**src/rtl/maq_mod_counter.sv**
```systemverilog
// Two-digit BCD modulo counter stage with up/down stepping, preset load and a manual SET mode.
// Optional load range checking is enabled by defining MAQM_LOAD_CHECK_EN.
module maq_mod_counter #(
    parameter int unsigned MODULUS = 60,
    parameter int unsigned MSD_W   = 3
) (
    input  logic             maqm_clock,
    input  logic             maqm_reset,
    input  logic             maqm_enable,
    input  logic             maqm_down,
    input  logic             maqm_load,
    input  logic [3:0]       maqm_load_lsd,
    input  logic [MSD_W-1:0] maqm_load_msd,
    input  logic             maqm_set_mode,
    input  logic             maqm_set_inc,
    output logic [3:0]       maqm_lsd,
    output logic [MSD_W-1:0] maqm_msd,
    output logic             maqm_carry,
    output logic             maqm_borrow,
    output logic             maqm_tc,
    output logic             maqm_setting,
    output logic             maqm_load_err
);

    localparam logic ST_RUN = 1'b0;
    localparam logic ST_SET = 1'b1;

    localparam int unsigned     TERM  = MODULUS - 1;
    localparam logic [3:0]      T_LSD = 4'(TERM % 10);
    localparam logic [MSD_W-1:0] T_MSD = MSD_W'(TERM / 10);

    logic             state_q, state_d;
    logic             inc_q;
    logic [3:0]       lsd_q, lsd_d;
    logic [MSD_W-1:0] msd_q, msd_d;
    logic             at_max, at_zero, is_run, inc_rise, do_step;

    always_comb begin
        at_max   = (lsd_q == T_LSD) && (msd_q == T_MSD);
        at_zero  = (lsd_q == 4'd0) && (msd_q == '0);
        is_run   = (state_q == ST_RUN);
        inc_rise = maqm_set_inc & ~inc_q;
        do_step  = is_run ? maqm_enable : inc_rise;
        state_d  = maqm_set_mode ? ST_SET : ST_RUN;
    end

`ifdef MAQM_LOAD_CHECK_EN
    logic        load_err_q, load_err_d;
    logic        load_ok;
    int unsigned load_val;

    always_comb begin
        load_val = 32'(maqm_load_msd) * 32'd10 + 32'(maqm_load_lsd);
        load_ok  = (maqm_load_lsd <= 4'd9) && (load_val < MODULUS);
    end
`endif

    always_comb begin
        lsd_d = lsd_q;
        msd_d = msd_q;
`ifdef MAQM_LOAD_CHECK_EN
        load_err_d = 1'b0;
`endif
        if (maqm_load) begin
`ifdef MAQM_LOAD_CHECK_EN
            if (load_ok) begin
                lsd_d = maqm_load_lsd;
                msd_d = maqm_load_msd;
            end else begin
                load_err_d = 1'b1;
            end
`else
            lsd_d = maqm_load_lsd;
            msd_d = maqm_load_msd;
`endif
        end else if (do_step) begin
            if (maqm_down) begin
                if (at_zero) begin
                    lsd_d = T_LSD;
                    msd_d = T_MSD;
                end else if (lsd_q == 4'd0) begin
                    lsd_d = 4'd9;
                    msd_d = msd_q - MSD_W'(1);
                end else begin
                    lsd_d = lsd_q - 4'd1;
                end
            end else begin
                if (at_max) begin
                    lsd_d = 4'd0;
                    msd_d = '0;
                end else if (lsd_q == 4'd9) begin
                    lsd_d = 4'd0;
                    msd_d = msd_q + MSD_W'(1);
                end else begin
                    lsd_d = lsd_q + 4'd1;
                end
            end
        end
    end

    // Edge-detect register tracks set_inc in both states so a button already held on entry to
    // SET does not produce a step.
    always_ff @(posedge maqm_clock or negedge maqm_reset) begin
        if (!maqm_reset) begin
            state_q <= ST_RUN;
            inc_q   <= 1'b0;
            lsd_q   <= 4'd0;
            msd_q   <= '0;
        end else begin
            state_q <= state_d;
            inc_q   <= maqm_set_inc;
            lsd_q   <= lsd_d;
            msd_q   <= msd_d;
        end
    end

`ifdef MAQM_LOAD_CHECK_EN
    always_ff @(posedge maqm_clock or negedge maqm_reset) begin
        if (!maqm_reset) begin
            load_err_q <= 1'b0;
        end else begin
            load_err_q <= load_err_d;
        end
    end
    assign maqm_load_err = load_err_q;
`else
    assign maqm_load_err = 1'b0;
`endif

    // Wrap pulses are gated by reset so nothing escapes while the stage is held in reset.
    always_comb begin
        maqm_carry   = maqm_reset & is_run & maqm_enable & ~maqm_load & ~maqm_down & at_max;
        maqm_borrow  = maqm_reset & is_run & maqm_enable & ~maqm_load & maqm_down & at_zero;
        maqm_tc      = maqm_down ? at_zero : at_max;
        maqm_setting = (state_q == ST_SET);
        maqm_lsd     = lsd_q;
        maqm_msd     = msd_q;
    end

endmodule

```
**config.mk**
```make
export PLATFORM = ihp-sg13g2
export DESIGN_NAME = maq_mod_counter
export DESIGN_NICKNAME = d
export VERILOG_FILES = /design/src/rtl/maq_mod_counter.sv
export SDC_FILE = /design/constraint.sdc
export NUM_CORES = 1
export LEC_CHECK = 0
export BUFFER_PORTS_ARGS = -buffer_cell sg13g2_buf_2
export CORE_AREA = 22 22 85 88
export CTS_BUF_LIST = sg13g2_buf_4 sg13g2_buf_8
export DETAILED_ROUTE_END_ITERATION = 10
export DIE_AREA = 0 0 107 110
export PLACE_DENSITY = 0.62
export REMOVE_ABC_BUFFERS = 1
export SLEW_MARGIN = 30
export SYNTH_ARGS = -nofsm -noshare
export SYNTH_HDL_FRONTEND = slang
export SYNTH_SLANG_ARGS = --single-unit
```
**constraint.sdc**
```tcl
create_clock -name maqm_clock -period 1.9 [get_ports maqm_clock]
set_input_delay 0.285 -clock maqm_clock [delete_from_list [all_inputs] [get_ports maqm_clock]]
set_output_delay 0.285 -clock maqm_clock [all_outputs]
set_load 0.02 [all_outputs]
```
# Word level (Yosys, flattened, before mapping)
# Index checks and enable logic that the tools add are counted.
[classes] n_addsub=4 n_eq_ne=3 muxes=17 bitwise_logic=12 reduce_logical=7
[ops] op="4-bit two-way mux" count=7
[ops] op="3-bit two-way mux" count=7
[ops] op="1-bit bitwise AND" count=8
[ops] op="4-bit by 1-bit adder with 4-bit output, second input constant" count=1
[ops] op="4-bit equality test, second input constant" count=1
[ops] op="4-bit zero test" count=1
[ops] op="4-bit by 1-bit inequality test with 1-bit output, second input constant" count=1
[ops] op="1-bit inverter" count=4
[ops] op="4-bit nonzero test" count=1
[ops] op="4-bit by 1-bit subtractor with 4-bit output, second input constant" count=1
[ops] op="3-bit by 1-bit adder with 3-bit output, second input constant" count=1
[ops] op="3-bit equality test, second input constant" count=1
[ops] op="3-bit zero test" count=1
[ops] op="1-bit two-way mux" count=3
[ops] op="3-bit AND reduction" count=1
[ops] op="3-bit by 1-bit subtractor with 3-bit output, second input constant" count=1
[ops] op="1-bit logical AND" count=2
[ops] op="2-bit nonzero test" count=1
[word_totals] regBits=9 inputBits=14 output_inout_bits=12 wordCells=47

# Longest topological paths before layout
# Gate-level depths: netlist (run 1).
[depth] word_depth=6 ltp_mapped=6

# Worst setup path after synthesis (run 1)
# OpenSTA, ideal clock, no wires.
[synth_timing] path_type="reg2out" startpoint="register lsd_q[0], in the netlist maqm_lsd[0]" endpoint="output port maqm_carry" arrival_ns=1.036 t_required_ns=1.615 path_slack_ns=0.579 stages_incl_launch_ff=6 path_buffers=1 cell_sequence="dfrbpq_1 -> buf_16 -> nor2b_1 -> nand3b_1 -> or3_1 -> nor3_1"
[synth_via] elab_chain_len=3
[synth_rtl] item="from (decl)" line="34" rtl="logic [3:0] lsd_q, lsd_d;"
[synth_rtl] item="from (signal assigned)" line="112" rtl="lsd_q <= lsd_d;"
[synth_rtl] item="4-bit equality test" line="39" rtl="at_max = (lsd_q == T_LSD) && (msd_q == T_MSD);"
[synth_rtl] item="1-bit logical AND" line="39"
[synth_rtl] item="1-bit bitwise AND" line="132" rtl="maqm_carry = maqm_reset & is_run & maqm_enable & ~maqm_load & ~maqm_down & at_max;"
[synth_rtl] item="to (decl)" line="18" rtl="output logic maqm_carry,"
# Every way passes these cells.

# Worst setup path in the final report (run 1)
[layout_timing] startpoint="register lsd_q[3], in the netlist maqm_lsd[3]" endpoint="output port maqm_carry"
# Same word-level chain as after synthesis.

==> impl.org, run 1 <==
** STA
- Hold Fails Final Rpt :: 0
- In the finished design, the share of the clock period the worst path needs comes to 79.78%.
- Time the final worst path needs with I/O delays and setup :: 1.516 ns
- The worst pin sits at a relative slew slack of 90.39%.
- Max Clock Freq :: 659.7 MHz
- Final Max Tran Viols :: 0
- Max-fanout violation count :: 0
- Setup-failing EPs final :: 0
- On the final layout, the worst clock skew is 0.009479 ns.
- Worst Tran Pin Value :: 0.2410 ns
- Total Neg Setup Slack :: 0 ns
- Setup repair after global routing left no endpoint under its margin.

** CTS
- The clock passes through at most 2 buffers.
- TritonCTS built the clock tree.
- The number of clock buffers added by TritonCTS is 3.
- The tree is rooted in a buf_4.
- Clock-pin slew on the worst setup and hold paths :: 0.05 ns
- Source-to-sink clock delay at the later pin of the worst-skew pair :: 0.17 ns
- Number of hold-repair buffers added at the cts stage :: 0
- Sinks on Clock Net :: 9
- Post-CTS Resized :: 0
- Post-CTS Setup Bufs :: 0
- CTS built an H-tree with a depth of 1.

** GRT
- Entering global routing, the biggest net connects 9 pins.
- The number of antenna violations at the first check in global routing came to 0.
- Overall overflow remaining after global route :: 0
- The number of global-route vias before repair came to 730.
- Tot GR Track Use :: 3.756%
- The first global-routing pass estimated 4744 um of wire.

** Synthesis
- Top cell type's share of synthesized area :: 32.02%
- Area of the mapped netlist :: 0.001377 sq mm
- Syn_area_per_cell :: 14.50 sq um
- After synthesis, the most frequently instantiated cells are dfrbpq_1 (9), inv_1 (9), a21oi_1 (7), nor2_1 (7), nor2b_1 (7).
- The cell count after synthesis came out at 95.
- Most instantiated flip-flop cell in the synthesis netlist :: dfrbpq_1
- Portion of the post-synthesis area used by sequential elements :: 32.02%
- Total number of yosys warnings :: 1
- Sorting the synthesized cells by area gives the leading types as dfrbpq_1 (32%), a221oi_1 (6.3%), a21oi_1 (4.6%).
- Total of flip-flops plus latches after synthesis :: 9
- Post-synth top area cell :: dfrbpq_1
- Synthesis instantiated 31 different standard cells from the library.

** Routing
- Routed length per instance :: 24.32 um
- Metal3 wire length :: 1322 um
- Count of TritonRoute iterations in the first routing pass :: 4
- After detailed routing, the number of remaining DRC violations is 0.
- Routed length on Metal2 :: 1579 um
- Vias per Instance :: 6.114
- The detailed router placed 752 vias in this run.
- Post-detailed-route count of antenna-violating nets :: 0
- Iteration-0 DRC Markers :: 118
- Metal4 wire length :: 89 um
- Total wirelength of the detailed-routed design :: 2991 um

** Critical path
- Critical Path Source Type :: flip-flop
- Number of buffer and inverter instances along the worst setup path :: 1
- First element of the critical path :: maqm_lsd[3]
- Family of cells with the greatest summed delay on the critical path :: simple AND/OR/NAND/NOR gates
- Worst r2r src :: maqm_lsd[1]
- Following the worst setup path forward leads to its endpoint at maqm_carry.
- In this run the worst path has a maximum fanout of 8.
- The worst setup path is captured at an output port.
- For this run, the slowest stage of the critical path takes 0.27 ns.
- The setup path with the least slack is of type reg2out.
- Required time worst endpoint :: 1.62 ns
- The signal on the critical path passes through nor2b_2, nand3b_1, or3_1, nor3_1, buf_2.
- STA puts the critical path data arrival time at 1.23 ns.
- The critical path crosses 5 cells after its start point.
- CP max stage cell :: dfrbpq_1
- Critical R2R Capture :: maqm_msd[0]
- Worst-case reg-to-reg path depth :: 6
- Setup slack of the worst register-to-register path :: 0.70 ns

** Cells and area
- Seq. cell area :: 440.9 sq um
- The finished cells cover 0.001551 sq mm.
- Fraction of layout cells with a size suffix above 1 :: 26.02%
- The final layout contains 138 nets.
- The repair_antennas step left the layout with diodes totalling 0.
- Compared with the post-synthesis result, the final layout area differs by 12.65%.
- Fill cells in the final layout number 269.
- Area used by multi-input combinational logic :: 736.6 sq um

** Run
- Max-cap violations in this run came to 0.

** Placed design
- DP Area :: 0.001502 sq mm
- GP Congestion :: 0.4749
- The count of buffers added on input and output ports is 24.
- DP Wirelength :: 2405 um

** Pwr
- Relative contribution of sequential cells to total power :: 51.4%
- VDD sags by at most 2.559 mV.
- Internal power :: 465.0 uW
- The clock network burns 15.9% of the power.
- Switching power :: 216.2 uW
- Of the total power, combinational logic draws 32.7%.
- Proportion of total power due to net switching :: 31.73%
- Dividing total power by cell area gives a power density of 439.2 mW/mm^2.
- Leakage :: 161.2 nW

** Die
- Measured along the x axis, the die boundary spans 107 um.
- The die covers 0.01177 sq mm.
- 26 I/O pins were placed.
- Effective utilization at floorplan :: 34.08%
- Tap cells :: 0
- The floorplan has 17 rows.
- The die is 110 um tall.
- After floorplanning, the core was sized to cover 0.004041 sq mm.

** Outcome
- Result of the run :: finished, final reports clean

** Min path
- In this run the worst hold path is classified as in2reg.
==> worst min path at each step <==
| stage | to | depth (start not counted) | slack [ns] | from |
|---|---|---|---|---|
| after global placement | maqm_lsd[1] | 2 | 0.35 | maqm_lsd[1] |
| after floorplan | inc_q | 0 | 0.32 | maqm_set_inc |
| after global routing | maqm_setting | 1 | 0.19 | maqm_set_mode |
| after CTS | maqm_setting | 1 | 0.20 | maqm_set_mode |
| after detailed placement | maqm_lsd[1] | 2 | 0.35 | maqm_lsd[1] |
| final | maqm_setting | 1 | 0.21 | maqm_set_mode |
==> cell families after synthesis <==
logic type                count (synthesis)  share of synthesized area, %
and+or+nand+nor                          37                         25.17
xor gates and xnor gates                  3                         3.162
buffers and inverters                    16                         13.97
other                                     1                        0.5271
DFF                                       9                         32.02
muxes                                     3                         4.085
AOI/OAI and AO/OA                        26                         21.07
==> worst reg2reg max path: cells and delay by family (launching register included) <==
kind	cells	stage delay (ns)
buffers and inverters	1	0.15
AO/OA/AOI/OAI	4	0.46
flip-flops	1	0.20
AND/OR/NAND/NOR	1	0.26
==> final cells by class <==
type | count | share of cell area (%)
multi-input combinational | 69 | 47.49
tie | 1 | 0.4678
sequential | 9 | 28.42
clock inverter | 1 | 0.3509
clock buffer | 3 | 2.807
inverter | 9 | 3.158
timing repair buffer | 31 | 17.31
==> metal layers <==
metal   track usage [%]  part of all wire [%]
Metal2            9.967                    53
Metal3            5.541                    44
Metal4                0                   3.0
Metal5                0                     0
==> cells in the final DEF (no fill, tap or decap), drive strengths merged <==
cell type	Yosys	final
nor4	3	3
nor2b	8	8
nand2b	2	2
xor2	2	2
and2	1	1
mux2	3	3
xnor2	1	1
nand3b	1	1
inv	9	10
a221oi	6	6
or3	1	1
nor2	7	7
nor3	4	4
dfrbpq	9	9
nand3	2	2
o21ai	6	6
a22oi	4	4
a21o	1	1
tielo	1	1
nand4	2	2
buf	7	34
nand2	4	4
a21oi	9	9
or2	2	2
==> state kept, by name (all words and copies together) (netlist names) <==
register	count
maqm_msd	3
maqm_lsd	4
maqm_setting	1
inc_q	1
==> through the flow <==
| stage | cells | setup slack, ns | power [mW] | hold slack [ns] | util, % |
|---|---|---|---|---|---|
| finish | 123 | 0.3842 | 0.6813 | 0.2072 | 38.39 |
| global route | 123 | 0.2657 | 0.7230 | 0.1944 | 38.39 |
| CTS | 123 | 0.3732 | 0.6855 | 0.2028 | 38.39 |
| detailed placement | 119 | 0.5788 | 0.5749 | 0.3514 | 37.18 |
| global placement | 119 | 0.6332 | 0.5755 | 0.3511 | 37.18 |
| floorplan | 88 | 0.5829 | 0.4908 | 0.3172 | - |
==> power by group through the flow <==
stage                     registers (mW)  clock network [mW]  logic [mW]
after floorplan                    0.370                   0       0.121
after global placement             0.354                   0       0.222
after detailed placement           0.354                   0       0.221
after CTS                          0.351               0.111       0.223
after global routing               0.356               0.122       0.245
final                              0.350               0.108       0.223
Power figures use the tool's default switching activity.
==> inputs of run 2 (changes only) <==
--- a/config.mk
+++ b/config.mk
@@ -5,12 +5,13 @@
 export SDC_FILE = /design/constraint.sdc
 export NUM_CORES = 1
 export LEC_CHECK = 0
+export ABC_AREA = 1
 export BUFFER_PORTS_ARGS = -buffer_cell sg13g2_buf_2
 export CORE_AREA = 22 22 85 88
 export CTS_BUF_LIST = sg13g2_buf_4 sg13g2_buf_8
 export DETAILED_ROUTE_END_ITERATION = 10
 export DIE_AREA = 0 0 107 110
-export PLACE_DENSITY = 0.62
+export PLACE_DENSITY = 0.63
 export REMOVE_ABC_BUFFERS = 1
 export SLEW_MARGIN = 30
 export SYNTH_ARGS = -nofsm -noshare
==> constraint.sdc (replaced) <==
create_clock -name maqm_clock -period 1.3 [get_ports maqm_clock]
set_input_delay 0.195 -clock maqm_clock [delete_from_list [all_inputs] [get_ports maqm_clock]]
set_output_delay 0.195 -clock maqm_clock [all_outputs]
set_load 0.02 [all_outputs]
==> impl.org, run 2 <==
** GRT
- The total overflow left after global routing is 0.
- Pin count of the biggest net entering global routing :: 9
- The number of antenna violations at the first check in global routing was 0.
- The first global-routing pass estimated 4716 um of wire.
- The number of global-route vias before repair is 771.
- Tot GR Track Use :: 3.747%

** Cells and area
- Design area :: 0.001589 sq mm
- Fraction of layout cells with a size suffix above 1 :: 29.37%
- The sequential cells in the finished layout cover a total of 446.3 sq um.
- Commonest cells after routing, fill and taps aside :: nand2_1 (29), buf_2 (24), inv_1 (17), nor2_1 (14), nand3_1 (8)
- Synthesis-to-layout area growth :: 20.00%
- In the final layout, the multi-input gates occupy 767.5 sq um.
- Diodes inserted :: 0
- Filler instances :: 280
- Final layout net count :: 158
- Most frequent standard cell in the layout excluding fill and tap cells :: nand2_1
- The register with the most flip-flops in the layout has 4 of them.

** Pwr
- Of the total power, combinational logic draws 29.7%.
- Portion of total power attributed to the clock network :: 16.9%
- Internal power :: 629.3 uW
- In this run the power spent charging and discharging nets is 271.9 uW.
- In this run the static leakage power is 156.8 nW.
- Dividing total power by cell area gives a power density of 567.1 mW/mm^2.
- Relative contribution of sequential cells to total power :: 53.4%
- VDD sags by at most 9.126 mV.
- Net switching is 30.17% of the power.

** Placed design
- GP Congestion :: 0.5042
- DP Area :: 0.001535 sq mm
- Input and output buffers added on the ports amount to 24.
- Summed over all nets, the half-perimeter wirelength after detailed placement is 2462 um.

** STA
- For the pin with the worst max-slew slack, the measured transition is 0.1897 ns.
- Total Neg Setup Slack :: 0 ns
- Final Max Tran Viols :: 0
- Unrepaired setup endpoints after global routing :: false
- Worst slew margin :: 92.44%
- Setup violations remaining at the end of the flow were counted as 0.
- Static timing analysis puts the maximum clock frequency at 843.3 MHz.
- Tcrit/Tclk final :: 91.21%
- Setup Skew :: 0.005126 ns
- The hold violation count in the final report was 0.
- The clock period could shrink to 1.186 ns.
- Worst Hold Margin :: 0.1162 ns
- Max-fanout violation count :: 0

** Die
- The floorplan step defined a die boundary enclosing 0.01177 sq mm.
- Once the floorplan was initialized, standard cells occupied 32.78% of the core.
- DIE HEIGHT :: 110 um
- The floorplan has 17 rows.
- The die is 107 um wide.
- The flow inserted 0 tap cells.
- 26 I/O pins were placed.
- After floorplanning, the core was sized to cover 0.004041 sq mm.

** Synthesis
- By area, the combinational part of the netlist is dominated by simple AND/OR/NAND/NOR gates.
- The synthesized design devotes to its leading area cell type 33.29% of total area.
- The synthesized netlist devotes 44.80% of its cell area to simple gates.
- Portion of the post-synthesis area used by sequential elements :: 33.29%
- Library cell with the highest instance count after synthesis :: nand2_1
- Share of synthesized area spent on multiplexers :: 1.507%
- Area share of xor/xnor cells in the synthesized design :: 2.192%
- Counting flops and latches in the post-synthesis netlist gives 9.
- Share of the synthesized area in compound gates (AO/OA/AOI/OAI) :: 9.449%
- Sorting the synthesized cells by area gives the leading types as dfrbpq_1 (33%), nand2_1 (16%), nor2_1 (7.7%).
- Summing every instance area after synthesis gives 0.001325 sq mm.
- Number of unique standard cell types used by synthesis :: 23
- Cells after Synth :: 115
- Post-synth top area cell :: dfrbpq_1
- Averaged over all synthesized cells, the footprint is 11.52 sq um.
- Counting instances in the post-synthesis netlist gives the leading cell types as nand2_1 (29), inv_1 (16), nor2_1 (14).
- Most instantiated flip-flop cell in the synthesis netlist :: dfrbpq_1
- Total number of yosys warnings :: 1

** Routing
- Summed over all layers, the routed wires come to 2915 um.
- Routed length per instance :: 20.38 um
- Count of TritonRoute iterations in the first routing pass :: 4
- After the first detailed-routing iteration, the DRC count stood at 71.
- Vias post-DR :: 758
- Vias per Instance :: 5.301
- Post-detailed-route count of antenna-violating nets :: 0
- After detailed routing, the number of remaining DRC violations is 0.

** Critical path
- In this run the worst path has a maximum fanout of 6.
- Required time worst endpoint :: 1.11 ns
- Critical Path Source Type :: flip-flop
- Cells along the critical path :: inv_1, nand2_2, nor2_2, nand4_1, nor2_1, buf_2
- Family of cells with the greatest summed delay on the critical path :: simple AND/OR/NAND/NOR gates
- By startpoint and endpoint, the worst setup path is classified as reg2out.
- CP max stage cell :: dfrbpq_1
- Arrival time at the worst endpoint :: 0.99 ns
- Max stage delay on crit path :: 0.20 ns
- Together, buffers and inverters on the worst path number 2.
- Crit path capture type :: output port

** CTS
- Clock tree root buffer cell :: buf_4
- Clock-pin slew was measured on the worst setup and hold paths at 0.04 ns.
- CTS built an H-tree with a depth of 1.
- After clock tree synthesis, the setup repair step added 0 buffers.
- Num CTS Buffers :: 3
- The clock drives 9 sinks.
- The clock reaches the later pin of the worst-skew pair after 0.17 ns.
- Maximum number of buffers from clock root to sink :: 2
- CTS tree :: done

** Min path
- The path class of the tightest hold or removal check is in2reg.

** Run
- Max-cap viol count :: 0

** Outcome
- The flow ran to the end, and the final reports show no timing, DRC or antenna violations.
[run 2: final timing paths]
kind	start	to	slack, ns	cells past startpoint
worst min register to register	maqm_lsd[2]	maqm_lsd[2]	0.34	2
min in group asynchronous	maqm_reset	maqm_lsd[0]	0.22	1
worst min-delay path	maqm_set_mode	maqm_setting	0.12	1
max in group asynchronous	maqm_reset	maqm_msd[2]	0.82	2
worst max register to register	maqm_lsd[3]	maqm_msd[2]	0.36	8
worst max-delay path	maqm_lsd[2]	maqm_borrow	0.11	6
[run 2: power groups by stage]
| stage | clock network, mW | registers, mW | logic, mW |
|---|---|---|---|
| after floorplan | 0 | 0.497 | 0.153 |
| after global placement | 0 | 0.479 | 0.267 |
| after detailed placement | 0 | 0.481 | 0.268 |
| after CTS | 0.156 | 0.477 | 0.270 |
| after global routing | 0.170 | 0.488 | 0.303 |
| final | 0.153 | 0.481 | 0.268 |
[run 2: repair_timing]
| item | in CTS | in global routing |
|---|---|---|
| resized for setup | 0 | 3 |
| endpoints found under the setup margin | 0 | 3 |
| hold buffers | 0 | 0 |
| endpoints found under the hold margin | 0 | 0 |
[run 2: per-stage QoR]
stage | utilization (%) | cells | setup WS, ns | total power, mW
floorplan | - | 113 | 0.3152 | 0.6495
global placement | 37.99 | 139 | 0.2605 | 0.7459
detailed placement | 37.99 | 139 | 0.2617 | 0.7488
CTS | 39.20 | 143 | 0.06411 | 0.9020
global route | 39.34 | 143 | 0.002660 | 0.9619
finish | 39.34 | 143 | 0.1142 | 0.9014
[run 2: kinds of logic (layout without fill, tap and decap cells)]
logic type             after synthesis  in the layout
AND/OR/NAND/NOR                     71             71
buffers and inverters               18             46
AO/OA/AOI/OAI                       13             13
flip-flops                           9              9
XOR/XNOR                             2              2
other                                1              1
multiplexers                         1              1
[run 2: per-layer routing]
metal | vias to the layer above | wire length (um) | track usage (%)
Metal3 | 12 | 1259 | 5.573
Metal1 | 424 | - | -
Metal5 | - | 0 | 0
Metal2 | 322 | 1609 | 9.886
Metal4 | 0 | 46 | 0
[run 2: worst register-to-register path: stages, from the launching register on]
cell and delay, ns:
dfrbpq_2 0.24, nand2_1 0.09, inv_1 0.05, nand2_2 0.06, nand2b_1 0.07, nand2_2 0.08
nor2_2 0.10, nor2_1 0.05, a21oi_1 0.06
[run 2: area by class of cell]
class                   instances  area share (%)
tie cells                       1          0.4566
inverters                      16           5.479
flip-flops and latches          9           28.08
clock inverters                 1          0.3425
clock buffers                   3           2.740
multi-input cells              87           48.29
repair buffers                 26           14.61
==> inputs of run 3 (changes only) <==
--- a/config.mk
+++ b/config.mk
@@ -11,8 +11,9 @@
 export CTS_BUF_LIST = sg13g2_buf_4 sg13g2_buf_8
 export DETAILED_ROUTE_END_ITERATION = 10
 export DIE_AREA = 0 0 107 110
-export PLACE_DENSITY = 0.63
+export PLACE_DENSITY = 0.57
 export REMOVE_ABC_BUFFERS = 1
+export SETUP_SLACK_MARGIN = 0.3
 export SLEW_MARGIN = 30
 export SYNTH_ARGS = -nofsm -noshare
 export SYNTH_HDL_FRONTEND = slang
==> impl.org, run 3 (synthesized netlist as in run 2, its figures left out) <==
** Routing
- The routed layout has 826 vias.
- The first detailed-routing pass took 4 iterations.
- After detailed routing, the total wire length is 3471 um.
- Dividing the detail-routed via count by the number of cells gives 5.163.
- Dividing the detail-routed wire length by the instance count gives 21.69 um.
- Post-route DRC violation count :: 0
- Post-detailed-route count of antenna-violating nets :: 0
- The detailed router finished its first iteration with 39 violations.

** Cells and area
- Seq. cell area :: 453.6 sq um
- After routing the design area is 0.001740 sq mm.
- Commonest cells after routing, fill and taps aside :: nand2_1 (29), buf_2 (25), buf_1 (18), inv_1 (15), nor2_1 (13)
- The post-route netlist has 31.87% of its cells at a drive strength greater than 1.
- The library cell used most frequently in the layout, excluding fill and tap cells, is nand2_1.
- 0 antenna diodes ended up in the layout.
- Area used by multi-input combinational logic :: 778.4 sq um
- Cells fill 43.06% of the core in the end.
- Flip-flop count of the largest register, all copies and words added :: 4
- Filler instances :: 277
- From synthesis to final layout, the design area changed by 31.37%.
- The final layout contains 175 nets.

** STA
- Measured against its own limit, the worst slew margin works out to 91.60%.
- Worst Tran Pin Value :: 0.2107 ns
- Tcrit/Tclk final :: 86.80%
- Setup violations remaining at the end of the flow were counted as 0.
- Adding up every negative setup slack in the final design gives 0 ns.
- The hold violation count in the final report came to 0.
- Unrepaired setup endpoints after global routing :: true
- Max Clock Freq :: 886.2 MHz
- Subtracting the final worst setup slack from the clock period gives 1.128 ns.
- Between clock sinks in the finished design, the worst skew comes to 0.0003990 ns.
- Final Max Tran Viols :: 0
- The max-fanout violation count was 0.

** Die
- Die Area :: 0.01177 sq mm
- Row cnt :: 17
- In this run the count of I/O pins placed on the die edge is 26.
- Effective utilization at floorplan :: 32.78%
- Placeable core area :: 0.004041 sq mm
- The die is 110 um tall.
- Die extent in x :: 107 um
- Tap cells :: 0

** Placed design
- GP Congestion :: 0.4785
- Once detailed placement completed, the half-perimeter wirelength came to 2582 um.
- The placed instances occupy a cell area of 0.001535 sq mm.
- In this run the tool buffered the top-level ports with 24 buffer cells.

** Min path
- Number of cells on the worst hold path :: 1
- Worst min path class :: in2reg
- The startpoint identified for the worst hold timing path is maqm_set_mode.
- The worst hold path terminates at maqm_setting.

** CTS
- Depth of the CTS H-tree :: 1
- Clock-pin slew on the worst setup and hold paths :: 0.04 ns
- At the later pin of the worst-skew pair, clock insertion delay measures 0.16 ns.
- CTS saw 9 sinks.
- CTS tree :: done
- In this run the deepest clock path goes through 2 buffers.
- The tree is rooted in a buf_4.
- TritonCTS created 3 clock buffers.

** GRT
- After global routing the overflow that remains totals 0.
- Entering global routing, the biggest net connects 8 pins.
- The number of global-route vias before repair was 826.
- The number of antenna violations at the first check in global routing came to 0.
- Tot GR Track Use :: 4.187%
- The first global-routing pass estimated 5364 um of wire.
- In the global route stage, Metal3 resource usage came out at 5.478%.
- For this run, global-route usage on Metal4 was measured as 0%.
- Global routing's busiest layer :: Metal2
- For this run, global-route usage on Metal2 was measured as 12.01%.

** Critical path
- STA classifies the critical path startpoint as a flip-flop.
- Of all nets on the critical path, the largest fanout is 3.
- By startpoint and endpoint, the worst setup path is classified as reg2out.
- The number of cells on the worst reg-to-reg path is 12.
- Required time worst endpoint :: 1.11 ns
- At the worst endpoint, the arrival time is 0.93 ns.
- The worst register-to-register path ends at maqm_msd[2].
- Worst r2r src :: maqm_lsd[0]
- Crit path capture type :: output port
- Setup slack of the worst register-to-register path :: 0.19 ns

** Run
- Max-cap viol count :: 0

** Pwr
- In this run the power density over the cells is 548.6 mW/mm^2.
- For this design the static power due to leakage is 148.7 nW.
- Across the VDD grid, the largest voltage drop is 5.805 mV.

** Outcome
- The run finished with clean final reports.
==> run 3: area by class of cell <==
cell class | count | area share (%)
multi-input combinational | 87 | 44.73
sequential | 9 | 26.07
timing repair buffer | 43 | 20.54
inverter | 16 | 5.422
clock buffer | 3 | 2.503
tie | 1 | 0.4171
clock inverter | 1 | 0.3128
==> run 3: worst max path at each step <==
| stage | from | to | slack [ns] | cells after the start |
|---|---|---|---|---|
| 2_1_floorplan | maqm_lsd[3] | maqm_carry | 0.32 | 6 |
| 3_3_place_gp | maqm_lsd[3] | maqm_carry | 0.24 | 7 |
| 3_5_place_dp | maqm_lsd[3] | maqm_carry | 0.24 | 7 |
| 4_1_cts | maqm_lsd[1] | maqm_borrow | 0.18 | 6 |
| 5_1_grt | maqm_lsd[0] | maqm_msd[2] | 0.10 | 12 |
| 6_report | maqm_lsd[0] | maqm_borrow | 0.17 | 6 |
==> run 3: what timing repair did <==
action	4_1_cts	5_1_grt
hold buffers	0	0
pin swaps	5	6
setup buffers	16	1
setup endpoints to repair	3	8
gates resized for setup	11	2
endpoints found under the hold margin	0	0
==> run 3: through the flow <==
step / cells / setup WS [ns] / power (mW) / hold WS [ns]
after CTS: 159 / 0.1848 / 0.9493 / 0.1118
after global routing: 160 / 0.1045 / 1.011 / 0.1086
final: 160 / 0.1716 / 0.9546 / 0.1140
after global placement: 139 / 0.2423 / 0.7485 / 0.2870
after detailed placement: 139 / 0.2406 / 0.7517 / 0.2875
after floorplan: 113 / 0.3152 / 0.6495 / 0.2272
==> run 3: worst max-delay path: stages, from the launching register on <==
cell,delay [ns]
dfrbpq_2,0.20
nor2_2,0.08
nand2_2,0.07
nor2_2,0.08
nand4_1,0.13
nor2_1,0.09
buf_2,0.12
==> run 3: routing by layer <==
layer   share of wire [%]  routed length, um
Metal2                 60               2080
Metal4                3.5                120
Metal3                 37               1270
Metal5                  0                  0
==> run 3: power breakdown <==
part / internal, mW / switching (mW)
combinational: 0.129 / 0.188
clock: 0.0870 / 0.0669
sequential: 0.442 / 0.0410
total: 0.658 / 0.296
